### config.mk
export PLATFORM = ihp-sg13g2
export DESIGN_NAME = game_state
export DESIGN_NICKNAME = d
export VERILOG_FILES = /design/src/rtl/game_state_pkg.sv /design/src/rtl/game_state_rise_edge.sv /design/src/rtl/game_state.sv
export SDC_FILE = /design/constraint.sdc
export NUM_CORES = 1
export LEC_CHECK = 0
export BUFFER_PORTS_ARGS = -buffer_cell sg13g2_buf_4
export CORE_MARGIN = 25
export CORE_UTILIZATION = 55
export DETAILED_ROUTE_END_ITERATION = 10
export PLACE_DENSITY_LB_ADDON = 0.25
export SLEW_MARGIN = 20
export SYNTH_ARGS = -nofsm -noshare
export SYNTH_HDL_FRONTEND = slang
export SYNTH_SLANG_ARGS = --single-unit
### constraint.sdc
create_clock -name clk -period 4.3 [get_ports clk]
set_clock_uncertainty 0.05 [all_clocks]
set_input_delay 0.86 -clock clk [delete_from_list [all_inputs] [get_ports clk]]
set_output_delay 0.86 -clock clk [all_outputs]
set_load 0.02 [all_outputs]
### src/rtl/game_state_pkg.sv
// Shared definitions for the Arkanoid game-phase controller: state encoding and sizing helper.
package game_state_pkg;

  // Encoding is shared with the renderers and the ball logic; keep the values stable.
  typedef enum logic [2:0] {
    ST_INIT  = 3'd0,
    ST_SERVE = 3'd1,
    ST_PLAY  = 3'd2,
    ST_DEAD  = 3'd3,
    ST_WIN   = 3'd4
  } state_t;

  function automatic int unsigned max_u(input int unsigned a, input int unsigned b);
    return (a > b) ? a : b;
  endfunction

endpackage

### src/rtl/game_state_rise_edge.sv
// Registered 0->1 detector; the previous-value register resets to RST_VAL so a level
// already high when reset is released does not produce an edge.
module game_state_rise_edge #(
  parameter logic RST_VAL = 1'b1
) (
  input  logic clk,
  input  logic rst_n,
  input  logic i_d,
  output logic o_rise_c
);

  logic r_prev;

  always_ff @(posedge clk) begin
    if (!rst_n) r_prev <= RST_VAL;
    else        r_prev <= i_d;
  end

  assign o_rise_c = i_d & ~r_prev;

endmodule

### src/rtl/game_state.sv
// Game-phase controller: title/serve/play/game-over/victory sequencing, lives and brick
// bookkeeping, and the message/enable flags for the display and ball logic.
module game_state
  import game_state_pkg::*;
#(
  parameter int unsigned NUM_BRICKS   = 48,
  parameter int unsigned LIVES        = 3,
  parameter int unsigned SERVE_FRAMES = 60,
  parameter int unsigned HOLD_FRAMES  = 120
) (
  input  logic                              clk,
  input  logic                              rst_n,
  input  logic                              frame_tick,
  input  logic                              start_btn,
  input  logic                              brick_hit,
  input  logic                              ball_lost,
  output logic                              init,
  output logic                              dead,
  output logic                              win,
  output logic                              playing,
  output logic                              serve,
  output logic [2:0]                        lives,
  output logic [$clog2(NUM_BRICKS+1)-1:0]   bricks_left
);

  localparam int unsigned BW   = $clog2(NUM_BRICKS + 1);
  localparam int unsigned FMAX = max_u(SERVE_FRAMES, HOLD_FRAMES);
  localparam int unsigned FW   = $clog2(FMAX + 1);

  state_t          r_state;
  state_t          w_state_nxt;
  logic [2:0]      r_lives;
  logic [2:0]      w_lives_nxt;
  logic [BW-1:0]   r_bricks;
  logic [BW-1:0]   w_bricks_nxt;
  logic [FW-1:0]   r_frames;
  logic [FW-1:0]   w_frames_nxt;
  logic [FW-1:0]   w_frame_cap;
  logic            r_init;
  logic            r_dead;
  logic            r_win;
  logic            r_playing;
  logic            r_serve;
  logic            w_init_nxt;
  logic            w_dead_nxt;
  logic            w_win_nxt;
  logic            w_playing_nxt;
  logic            w_serve_nxt;
  logic            w_start;
  logic            w_hit;
  logic            w_lost;
  logic            w_hold_done;

  game_state_rise_edge #(
    .RST_VAL (1'b1)
  ) u_start_edge (
    .clk      (clk),
    .rst_n    (rst_n),
    .i_d      (start_btn),
    .o_rise_c (w_start)
  );

  // Counters never go below zero, so a pulse against an empty counter is dropped.
  assign w_hit       = brick_hit && (r_bricks != '0);
  assign w_lost      = ball_lost && (r_lives != '0);
  assign w_hold_done = (r_frames == FW'(HOLD_FRAMES));

  // State register.
  always_ff @(posedge clk) begin
    if (!rst_n) r_state <= ST_INIT;
    else        r_state <= w_state_nxt;
  end

  // Next-state and counter next values.
  always_comb begin
    w_state_nxt  = r_state;
    w_lives_nxt  = r_lives;
    w_bricks_nxt = r_bricks;
    w_frame_cap  = FW'(SERVE_FRAMES);
    case (r_state)
      ST_INIT: begin
        if (w_start) w_state_nxt = ST_SERVE;
      end
      ST_SERVE: begin
        if (frame_tick && (r_frames == FW'(SERVE_FRAMES - 1))) w_state_nxt = ST_PLAY;
      end
      ST_PLAY: begin
        if (w_hit) w_bricks_nxt = r_bricks - BW'(1);
        // Clearing the wall wins outright, even if the ball was lost in the same cycle.
        if (w_hit && (r_bricks == BW'(1))) begin
          w_state_nxt = ST_WIN;
        end else if (w_lost) begin
          w_lives_nxt = r_lives - 3'd1;
          w_state_nxt = (r_lives == 3'd1) ? ST_DEAD : ST_SERVE;
        end
      end
      ST_DEAD, ST_WIN: begin
        w_frame_cap = FW'(HOLD_FRAMES);
        if (w_start && w_hold_done) w_state_nxt = ST_INIT;
      end
      default: w_state_nxt = ST_INIT;
    endcase

    if ((r_state == ST_INIT) || (w_state_nxt == ST_INIT)) begin
      w_lives_nxt  = 3'(LIVES);
      w_bricks_nxt = BW'(NUM_BRICKS);
    end

    if (w_state_nxt != r_state)                    w_frames_nxt = '0;
    else if (frame_tick && (r_frames < w_frame_cap)) w_frames_nxt = r_frames + FW'(1);
    else                                           w_frames_nxt = r_frames;
  end

  // Output next values, decoded from the upcoming state so flags track it with no extra lag.
  always_comb begin
    w_init_nxt    = 1'b0;
    w_dead_nxt    = 1'b0;
    w_win_nxt     = 1'b0;
    w_playing_nxt = 1'b0;
    w_serve_nxt   = 1'b0;
    case (w_state_nxt)
      ST_INIT:  w_init_nxt    = 1'b1;
      ST_SERVE: w_serve_nxt   = (r_state != ST_SERVE);
      ST_PLAY:  w_playing_nxt = 1'b1;
      ST_DEAD:  w_dead_nxt    = 1'b1;
      ST_WIN:   w_win_nxt     = 1'b1;
      default:  w_init_nxt    = 1'b1;
    endcase
  end

  always_ff @(posedge clk) begin
    if (!rst_n) begin
      r_lives   <= 3'(LIVES);
      r_bricks  <= BW'(NUM_BRICKS);
      r_frames  <= '0;
      r_init    <= 1'b1;
      r_dead    <= 1'b0;
      r_win     <= 1'b0;
      r_playing <= 1'b0;
      r_serve   <= 1'b0;
    end else begin
      r_lives   <= w_lives_nxt;
      r_bricks  <= w_bricks_nxt;
      r_frames  <= w_frames_nxt;
      r_init    <= w_init_nxt;
      r_dead    <= w_dead_nxt;
      r_win     <= w_win_nxt;
      r_playing <= w_playing_nxt;
      r_serve   <= w_serve_nxt;
    end
  end

  assign init        = r_init;
  assign dead        = r_dead;
  assign win         = r_win;
  assign playing     = r_playing;
  assign serve       = r_serve;
  assign lives       = r_lives;
  assign bricks_left = r_bricks;

endmodule

; ---- Yosys cells after proc, flatten, opt, wreduce, memory -nomap -nowiden
; Cells that the tools add are included.
[totals]
regBits = 25
inputBits = 6
out_inout_bits = 14
elab_cells = 62
[classes]
add_sub_neg = 3
magnitude_cmp = 1
n_eq_ne = 14
n_mux = 12
bitwise_logic = 4
reduce_logical = 18
[ops]
columns = cell, count
row1 = 2-to-1 mux 3 bit, 5
row2 = "== test 3 x 2 -> 1 bit, second input constant", 4
row3 = one-hot mux 3 bit (4 select lines), 1
row4 = "== test 3 x 1 -> 1 bit, second input constant", 3
row5 = "adder 7 x 1 -> 7 bit, second input constant", 1
row6 = "== test 7 x 6 -> 1 bit, second input constant", 1
row7 = "== test 7 bit, second input constant", 1
row8 = < comparator 7 bit, 1
row9 = 2-to-1 mux 7 bit, 1
row10 = "== test 3 bit, second input constant", 2
row11 = "== test 6 x 1 -> 1 bit, second input constant", 1
row12 = logical AND 1 bit, 6
row13 = zero test 3 bit, 2
row14 = nonzero test 6 bit, 1
row15 = OR reduction 2 bit, 3
row16 = "subtractor 6 x 1 -> 6 bit, second input constant", 1
row17 = 2-to-1 mux 1 bit, 4
row18 = AND reduction 2 bit, 2
row19 = OR reduction 4 bit, 1
row20 = "!= test 3 x 1 -> 1 bit, second input constant", 1
row21 = != test 3 bit, 1
row22 = NOT 1 bit, 3
row23 = AND reduction 3 bit, 1
row24 = nonzero test 3 bit, 1
row25 = 4 further kinds, 4

; ---- Logic depth before layout (Yosys ltp)
; Gate-level depths: netlist of the first run.
[depth]
word_depth = 8
depth_mapped = 7
depth_no_buf = 5

; ---- Cells and area by module
; Synthesis of the first run repeated with hierarchy kept, for this count alone.
[unflattened]
hier_cells = 145
area_unflattened_um2 = 2327.7
[modules_own_cells]
columns = module, n_inst, cells_each, area_each_um2, seq_area_each_um2
row1 = game_state, 1, 141, 2249.7, 1126.7
row2 = game_state_rise_edge, 1, 4, 78.0, 49.0

; ---- Worst setup path after synthesis of the first run
; OpenSTA, ideal clock, no wires.
[synth_path]
kind = input to register
start = input port start_btn
end = register r_bricks[3] (netlist: bricks_left[3])
setup_time_ps = 119
t_arrival_ps = 1785
t_required_ps = 4131
setup_slack_ps = 2346
stages = 5
path_cell_list = nor2b_1 > nand4_1 > a221oi_1 > nand4_1 > and3_1
[synth_via]
elab_chain_len = 7
[synth_rtl]
columns = item, line_no
row1 = "start, declared", game_state.sv:14  ; input logic start_btn,
row2 = bitwise AND 1 bit (*), game_state_rise_edge.sv:19  ; assign o_rise_c = i_d & ~r_prev;
row3 = logical AND 1 bit, game_state.sv:99  ; if (w_start && w_hold_done) w_state_nxt = ST_INIT;
row4 = 2-to-1 mux 3 bit, game_state.sv:99
row5 = one-hot mux 3 bit (4 select lines) (*), game_state.sv:80  ; case (r_state)
row6 = zero test 3 bit (*), game_state.sv:104  ; if ((r_state == ST_INIT) || (w_state_nxt == ST_INIT)) begin
row7 = logical OR 1 bit (*), game_state.sv:104
row8 = OR reduction 2 bit (no line) (*), n/a
row9 = "end signal, assigned", game_state.sv:134  ; r_bricks <= BW'(NUM_BRICKS);
row10 = "end signal, assigned", game_state.sv:143  ; r_bricks <= w_bricks_nxt;
row11 = "end, declared", game_state.sv:34  ; logic [BW-1:0] r_bricks;
; Mark *: on every way between the ends. The rest lies on a longest branch, timed or not.
; A chain may end at the register's enable or synchronous reset.

; ---- Worst setup path in the final report of the first run
; Ends and elaborated chain as after synthesis.

==> impl_metrics.env, run 1 <==
export IMPL_outcome="complete, no violations"
export IMPL_vias=1257
export IMPL_layout_nets=210
export IMPL_wirelength_metal2_microns=2420
export IMPL_cts_resized=0
export IMPL_cp_max_fo=5
export IMPL_p_leak_nw=93.5
export IMPL_place_gp_congestion=0.492
export IMPL_crit_path_max_incr_delay_ps=290
export IMPL_drv_slew=0
export IMPL_antenna_left=0
export IMPL_taps=0
export IMPL_wire_per_inst_microns=22.8
export IMPL_peakVddDrop_uv=769
export IMPL_cts_hold_buf=0
export IMPL_via_per_inst=6.22
export IMPL_syn_inst=156
export IMPL_die_area_sq_um=13800
export IMPL_cts_root_buf="buf_2"
export IMPL_criticalPathCategory="in -> reg"
export IMPL_postCtsSetupBuffers=0
export IMPL_crit_path_top_delay_cell="a221oi_1"
export IMPL_area_growth_syn_to_layout_pct=19.1
export IMPL_grt_use_total_pct=4.91
export IMPL_synth_seq_cells=24
export IMPL_grt_pass1_vias=1299
export IMPL_worstPathCellList="buf_4 > nor2b_1 > nand4_1 > a221oi_1 > nand4_1 > and3_1"
export IMPL_cap_violations=0
export IMPL_drt_pass1_iter_count=4
export IMPL_antenna_cells=0
export IMPL_start_util_pct=58.5
export IMPL_grt_overflow=0
export IMPL_syn_avg_cell_area_sq_um=16.1
export IMPL_required_ps=4340
export IMPL_finish_instance_area_sq_um=2990
export IMPL_dp_cells=197
export IMPL_fp_coreArea_sq_um=4290
export IMPL_cts_max_level=2
export IMPL_wl_metal3_microns=2020
export IMPL_dp_hpwl_microns=3690
export IMPL_num_rows=17
export IMPL_max_freq_mhz=493
export IMPL_synthDistinctLibCells=28
export IMPL_finalSetupTns_ps=0
export IMPL_grt_max_degree=9
export IMPL_drive_gt1_share_pct=12.9
export IMPL_drc=0
export IMPL_cts_tree="built"
export IMPL_fanout_violations=0
export IMPL_setup_viol=0
export IMPL_cp_common_cell="nand4_1"
export IMPL_numPortBuffers=19
export IMPL_yosys_warnings=1
export IMPL_die_h_microns=118
export IMPL_antenna_found_initial=0
export IMPL_reg2reg_slack_ps=2700
export IMPL_wl_microns=4600
export IMPL_power_density_nw_per_um2=129
export IMPL_clk_latency_ps=210
export IMPL_final_cell_mix="dfrbpq_1, tiehi, buf_4"
export IMPL_num_io_pins=20
export IMPL_cts_buffer_depth=2
export IMPL_cp_arrival_ps=2070
export IMPL_slew_headroom_pct=87.2
export IMPL_synthesis_area_sq_um=2510
export IMPL_synth_yosys_seq_area_share_pct=46.9
export IMPL_cts_clk_slew_worst_paths_ps=80
export IMPL_fin_cells=202
export IMPL_die_x_microns=118
export IMPL_placedInstanceArea_sq_um=2940
export IMPL_clock_sinks=24
export IMPL_finalCriticalPeriod_ps=2030
export IMPL_rsz0062_at_grt="false"
export IMPL_metal4_length_microns=160
export IMPL_cts_made_buffers=5
export IMPL_dr_first_iter_drc_count=104
export IMPL_power_total_w=0.000385
export IMPL_hold_viol=0
export IMPL_grt_pass1_wl_microns=7620
export IMPL_critPathLaunchType="primary input"
export IMPL_cp_end_kind="flop"
export IMPL_hp_class="reg -> reg"
export IMPL_worst_pin_slew_ps=320
export IMPL_finalCritPeriodShare_pct=47.2
[kinds of logic (layout without fill, tap and decap cells)]
family / count (synthesis) / in the layout / synth area share [%]
buffers and inverters: 11 / 34 / 2.68
AND/OR/NAND/NOR: 83 / 83 / 33.2
multiplexers: 3 / 3 / 2.17
AO/OA/AOI/OAI: 31 / 31 / 13.0
flip-flops: 24 / 24 / 46.9
other: 1 / 24 / 0.289
XOR/XNOR: 3 / 3 / 1.74
[synth_stat cells]
library cell	n	area [sq um]
nand3b_1	2	25.4
a221oi_1	6	87.1
nand2_1	8	58.1
buf_1	2	14.5
nor3_1	8	72.6
mux2_1	3	54.4
o21ai_1	11	99.8
xnor2_1	2	29.0
nor2_1	7	50.8
a21oi_1	9	81.6
dfrbpq_1	24	1180
nor2_2	1	10.9
nor3_2	1	16.3
nand3_1	8	72.6
inv_1	8	43.5
a22oi_1	3	32.5
tiehi	1	7.26
and3_1	6	76.2
or3_1	3	38.1
and2_1	6	54.4
xor2_1	1	14.5
nand2b_1	7	63.5
buf_2	1	9.07
and4_1	7	102
nor2b_1	10	90.7
nand4_1	8	87.1
or4_1	1	14.5
a21o_1	2	25.4
[layer usage]
metal	track usage [%]	part of all wire, %
Metal2	12.5	53
Metal3	7.71	44
Metal4	0	3.5
Metal5	0	0
[state kept, by name, summed over array words and instances, names as in the netlist]
register and count:
r_frames 7, bricks_left 6, lives 3, r_state 3, dead 1, init 1
playing 1, serve 1, u_start_edge.r_prev 1
[area by class of cell]
| class | count | area (sq um) |
|---|---|---|
| Multi-Input combinational cell | 120 | 1260 |
| Tie cell | 24 | 174 |
| Inverter | 8 | 43.5 |
| Clock buffer | 5 | 45.4 |
| Timing Repair Buffer | 21 | 290 |
| Fill cell | 218 | 1300 |
| Sequential cell | 24 | 1180 |
[power by group]
part           internal [W]  total (W)  switching (W)
Combinational    0.00000717  0.0000177      0.0000105
Sequential         0.000295   0.000297     0.00000159
Clock             0.0000234  0.0000702      0.0000468
[metrics by stage]
stage | util (%) | hold WS [ps] | setup WS (ps)
finish | 69.7 | 267 | 2270
global route | 69.7 | 292 | 2150
CTS | 69.7 | 264 | 2310
detailed placement | 68.6 | 241 | 2090
global placement | 68.6 | 241 | 2140
floorplan | - | 257 | 2350
[worst paths after layout]
kind,startpoint,endpoint,depth (start not counted)
hold reg to reg,lives[2],lives[2],2
setup / recovery,start_btn,bricks_left[3],6
setup reg to reg,bricks_left[1],bricks_left[3],5
hold / removal,lives[2],lives[2],2
[worst max-delay path: cells and delay by family]
kind                   cells  cell delay, ps
and+or+nand+nor            4             850
buffers and inverters      1              70
AOI/OAI and AO/OA          1             290
No activity file was read; power rests on OpenSTA's default activity.
==> run 2: changes to the inputs <==
clock period = 2 ns   (was 4.3 ns; I/O delays follow)
==> run 2 against run 1 <==
Net effect:
- total power is 120% higher
- sequential share of layout area stayed put
- die area stayed put
- critical path depth is 1 lower
- global-route usage hardly changed
- non-clock buffer count stayed put
- critical endpoint unchanged
- largest power group unchanged
==> impl_metrics.env, run 2 (synthesis results as in run 1) <==
export IMPL_outcome="complete, no violations"
export IMPL_dr_first_iter_drc_count=106
export IMPL_antenna_left=0
export IMPL_antenna_cells=0
export IMPL_worstPathCellList="nor3_2 > nand4_1 > a221oi_1 > nand4_1 > and3_1"
export IMPL_grt_pass1_wl_microns=7580
export IMPL_postCtsSetupBuffers=0
export IMPL_cts_tree="built"
export IMPL_crit_path_max_incr_delay_ps=300
export IMPL_cts_hold_buf=0
export IMPL_dp_hpwl_microns=3690
export IMPL_setup_viol=0
export IMPL_num_rows=17
export IMPL_finish_utilization_pct=69.7
export IMPL_cts_root_buf="buf_2"
export IMPL_grt_pass1_vias=1298
export IMPL_cp_arrival_ps=1650
export IMPL_wire_per_inst_microns=22.7
export IMPL_area_growth_syn_to_layout_pct=19.1
export IMPL_cts_max_level=2
export IMPL_fin_cells=202
export IMPL_cp_common_cell="nand4_1"
export IMPL_fp_coreArea_sq_um=4290
export IMPL_power_total_w=0.000828
export IMPL_drive_gt1_share_pct=12.9
export IMPL_largest_register_ffs=7
export IMPL_clock_sinks=24
export IMPL_wl_microns=4580
export IMPL_peakVddDrop_uv=1650
export IMPL_fanout_violations=0
export IMPL_holdWs_ps=267
export IMPL_place_gp_congestion=0.492
export IMPL_cts_clk_slew_worst_paths_ps=80
export IMPL_cap_violations=0
export IMPL_die_h_microns=118
export IMPL_taps=0
export IMPL_die_x_microns=118
export IMPL_finalSetupTns_ps=0
export IMPL_slew_headroom_pct=87.3
export IMPL_grt_overflow=0
export IMPL_dp_cells=197
export IMPL_die_area_sq_um=13800
export IMPL_fillers=218
export IMPL_finalCritPeriodShare_pct=80.6
export IMPL_start_util_pct=58.5
export IMPL_antenna_found_initial=0
export IMPL_critPathLaunchType="flop"
export IMPL_finalCriticalPeriod_ps=1610
export IMPL_grt_max_degree=9
export IMPL_layout_nets=210
export IMPL_final_cell_mix="dfrbpq_1, tiehi, buf_4"
export IMPL_criticalPathCategory="reg -> reg"
export IMPL_power_density_nw_per_um2=277
export IMPL_crit_path_top_delay_cell="a221oi_1"
export IMPL_cts_made_buffers=5
export IMPL_required_ps=2040
export IMPL_num_io_pins=20
export IMPL_via_per_inst=6.17
export IMPL_cp_max_fo=6
export IMPL_clk_latency_ps=210
export IMPL_numPortBuffers=19
export IMPL_max_freq_mhz=620
export IMPL_vias=1247
export IMPL_hold_viol=0
export IMPL_drc=0
export IMPL_grt_use_total_pct=4.87
export IMPL_p_leak_nw=93.5
export IMPL_drt_pass1_iter_count=4
export IMPL_cp_end_kind="flop"
export IMPL_largest_register="r_frames"
export IMPL_rsz0062_at_grt="false"
export IMPL_cts_resized=0
export IMPL_hp_class="reg -> reg"
export IMPL_drv_slew=0
export IMPL_cts_buffer_depth=2
export IMPL_worst_pin_slew_ps=317
==> run 2: cell counts in the layout (fill, tap and decap cells not counted) <==
No cell type changed its count.
==> run 2: final timing paths <==
kind               endpoint  cells after the start            from  slack [ps]
max reg2reg  bricks_left[3]                      5  bricks_left[2]         390
min reg2reg        lives[2]                      2        lives[2]         270
max          bricks_left[3]                      5  bricks_left[2]         390
min                lives[2]                      2        lives[2]         270
==> run 2: through the flow <==
step                worst slack, ps  instance area, sq um
floorplan                       506                  2670
global placement                297                  2940
detailed placement              251                  2940
CTS                             440                  2990
global route                    246                  2990
finish                          388                  2990
==> run 2: power by group <==
group	internal [W]	switching, W
Combinational	0.0000154	0.0000226
Sequential	0.000635	0.00000341
Clock	0.0000503	0.000101
==> run 2: cell type report <==
type / instances / area, sq um / share of cell area (%)
Sequential cell: 24 / 1180 / 39.4
Tie cell: 24 / 174 / 5.83
Clock buffer: 5 / 45.4 / 1.52
Multi-Input combinational cell: 120 / 1260 / 42.1
Inverter: 8 / 43.5 / 1.46
Timing Repair Buffer: 21 / 290 / 9.72
==> run 2: critical path, delay by kind of cell, from the launching register on <==
family,cells,cell delay (ps)
AOI/OAI and AO/OA,1,300
DFF,1,250
and+or+nand+nor,4,880
==> run 2: metal layers <==
layer / wire length (microns) / GRT usage (%) / part of all wire [%] / vias up
Metal1: - / - / - / 658
Metal2: 2390 / 12.3 / 52 / 549
Metal3: 2020 / 7.69 / 44 / 40
Metal4: 168 / 0 / 3.7 / 0
Metal5: 0 / 0 / 0 / -
==> run 3: changes to the inputs <==
CORE_UTILIZATION = 51   (was 55)
clock period = 1.47 ns   (was 2 ns; I/O delays follow)
==> run 3 against run 2 <==
Net effect:
- sequential power grew 37%
- total power grew 44%
- hold slack lost 56 ps
- non-clock buffer count grew 7
- die area grew 4.5%
- via count grew 5.3%
==> impl_metrics.env, run 3 (synthesis results as in run 1) <==
export IMPL_grt_use_metal4_pct=0
export IMPL_grt_pass1_vias=1292
export IMPL_vias=1313
export IMPL_cts_max_level=2
export IMPL_rr_endpoint="init"
export IMPL_crit_path_max_incr_delay_ps=250
export IMPL_fanout_violations=0
export IMPL_cts_hold_buf=0
export IMPL_num_io_pins=20
export IMPL_dp_cells=203
export IMPL_place_gp_congestion=0.512
export IMPL_fin_cells=209
export IMPL_setup_viol=0
export IMPL_p_leak_nw=121
export IMPL_largest_register="r_frames"
export IMPL_cts_made_buffers=5
export IMPL_use_metal3_pct=7.42
export IMPL_area_growth_syn_to_layout_pct=22.5
export IMPL_busiest_layer="Metal2"
export IMPL_multi_input_area_sq_um=1260
export IMPL_worstPathCellList="nor3_2 > nand4_1 > a221oi_1 > buf_1 > buf_1 > nand2_1 > o21ai_1"
export IMPL_area_sequential_sq_um=1180
export IMPL_clk_latency_ps=200
export IMPL_crit_path_top_delay_cell="a221oi_1"
export IMPL_p_int_w=0.00102
export IMPL_die_area_sq_um=14400
export IMPL_cp_arrival_ps=1400
export IMPL_fp_coreArea_sq_um=4740
export IMPL_grt_pass1_wl_microns=7510
export IMPL_die_h_microns=120
export IMPL_finalSetupTns_ps=0
export IMPL_num_rows=18
export IMPL_p_clk_share_pct=22.1
export IMPL_rsz0062_at_grt="false"
export IMPL_finalCriticalPeriod_ps=1380
export IMPL_grt_max_degree=9
export IMPL_drc=0
export IMPL_grt_overflow=0
export IMPL_power_density_nw_per_um2=388
export IMPL_cts_buffer_depth=2
export IMPL_peakVddDrop_uv=3060
export IMPL_worst_pin_slew_ps=324
export IMPL_via_per_inst=6.28
export IMPL_cp_max_fo=6
export IMPL_power_total_w=0.00119
export IMPL_cap_violations=0
export IMPL_wl_microns=4720
export IMPL_critPathLaunchType="flop"
export IMPL_p_comb_share_pct=4.5
export IMPL_die_x_microns=120
export IMPL_grt_use_total_pct=4.75
export IMPL_max_freq_mhz=722
export IMPL_cp_end_kind="flop"
export IMPL_antenna_found_initial=0
export IMPL_hp_class="in -> reg"
export IMPL_layout_nets=217
export IMPL_taps=0
export IMPL_required_ps=1480
export IMPL_drt_pass1_iter_count=4
export IMPL_antenna_left=0
export IMPL_fillers=239
export IMPL_cts_clk_slew_worst_paths_ps=40
export IMPL_reg2reg_depth=7
export IMPL_final_cell_mix="tiehi, buf_4, dfrbpq_1"
export IMPL_drive_gt1_share_pct=14.4
export IMPL_cts_root_buf="buf_4"
export IMPL_cp_top_family="simple AND/OR/NAND/NOR gates"
export IMPL_antenna_cells=0
export IMPL_cp_buffers_inverters=2
export IMPL_worstReg2RegStart="bricks_left[1]"
export IMPL_endpoint="init"
export IMPL_power_frac_seq_pct=73.4
export IMPL_finalCritPeriodShare_pct=94.2
export IMPL_cp_common_cell="buf_1"
export IMPL_cp_startpoint="bricks_left[1]"
export IMPL_start_util_pct=53.0
export IMPL_outcome="complete, no violations"
export IMPL_numPortBuffers=19
export IMPL_largest_register_ffs=7
export IMPL_p_switching_w=0.000174
export IMPL_dp_hpwl_microns=3790
export IMPL_switching_share_pct=14.6
export IMPL_dr_first_iter_drc_count=125
export IMPL_drv_slew=0
export IMPL_reg2reg_slack_ps=90
export IMPL_hold_viol=0
export IMPL_clock_sinks=24
export IMPL_cts_tree="built"
export IMPL_wire_per_inst_microns=22.6
export IMPL_path_depth=7
export IMPL_criticalPathCategory="reg -> reg"
export IMPL_use_metal2_pct=12.1
export IMPL_slew_headroom_pct=87.1
-- run 3: layer usage --
metal   up-vias  wire length (microns)
Metal4        2                    184
Metal3       38                   2110
Metal5        -                     12
Metal2      597                   2410
Metal1      676                      -
-- run 3: worst register-to-register path, stage delays in order (launching register included) --
cell and delay, ps:
dfrbpq_1 220, nor3_2 200, nand4_1 180, a221oi_1 250
buf_1 120, buf_1 80, nand2_1 60, o21ai_1 90
-- run 3: worst min path at each step --
stage	start	to	cells after the start
after global routing	start_btn	u_start_edge.r_prev	2
after floorplan	r_frames[1]	r_frames[1]	2
after CTS	start_btn	u_start_edge.r_prev	2
after global placement	lives[2]	lives[2]	2
final	start_btn	u_start_edge.r_prev	2
after detailed placement	lives[2]	lives[2]	2
-- run 3: power groups by stage --
| stage | clock network, W | registers (W) | logic [W] |
|---|---|---|---|
| floorplan | 0 | 0.000886 | 0.0000302 |
| global placement | 0 | 0.000885 | 0.0000505 |
| detailed placement | 0 | 0.000886 | 0.0000518 |
| CTS | 0.000267 | 0.000875 | 0.0000519 |
| global route | 0.000293 | 0.000875 | 0.0000593 |
| finish | 0.000263 | 0.000875 | 0.0000536 |
-- run 3: area by class of cell --
type	count	area share, %
Tie cell	24	5.67
Clock buffer	5	2.36
Timing Repair Buffer	28	11.1
Inverter	8	1.42
Multi-Input combinational cell	120	41.1
Sequential cell	24	38.4
-- run 3: through the flow --
step	area [sq um]	worst slack (ps)	util (%)	hold slack, ps
floorplan	2670	81.7	-	257
global placement	2980	130	63.0	258
detailed placement	2980	68.9	63.0	259
CTS	3060	88.2	64.6	211
global route	3070	2.39	64.9	203
finish	3070	85.9	64.9	210
-- run 3: repair_timing --
action,in CTS,in global routing
setup endpoints to repair,0,12
setup buffers,0,1
resized for setup,0,4
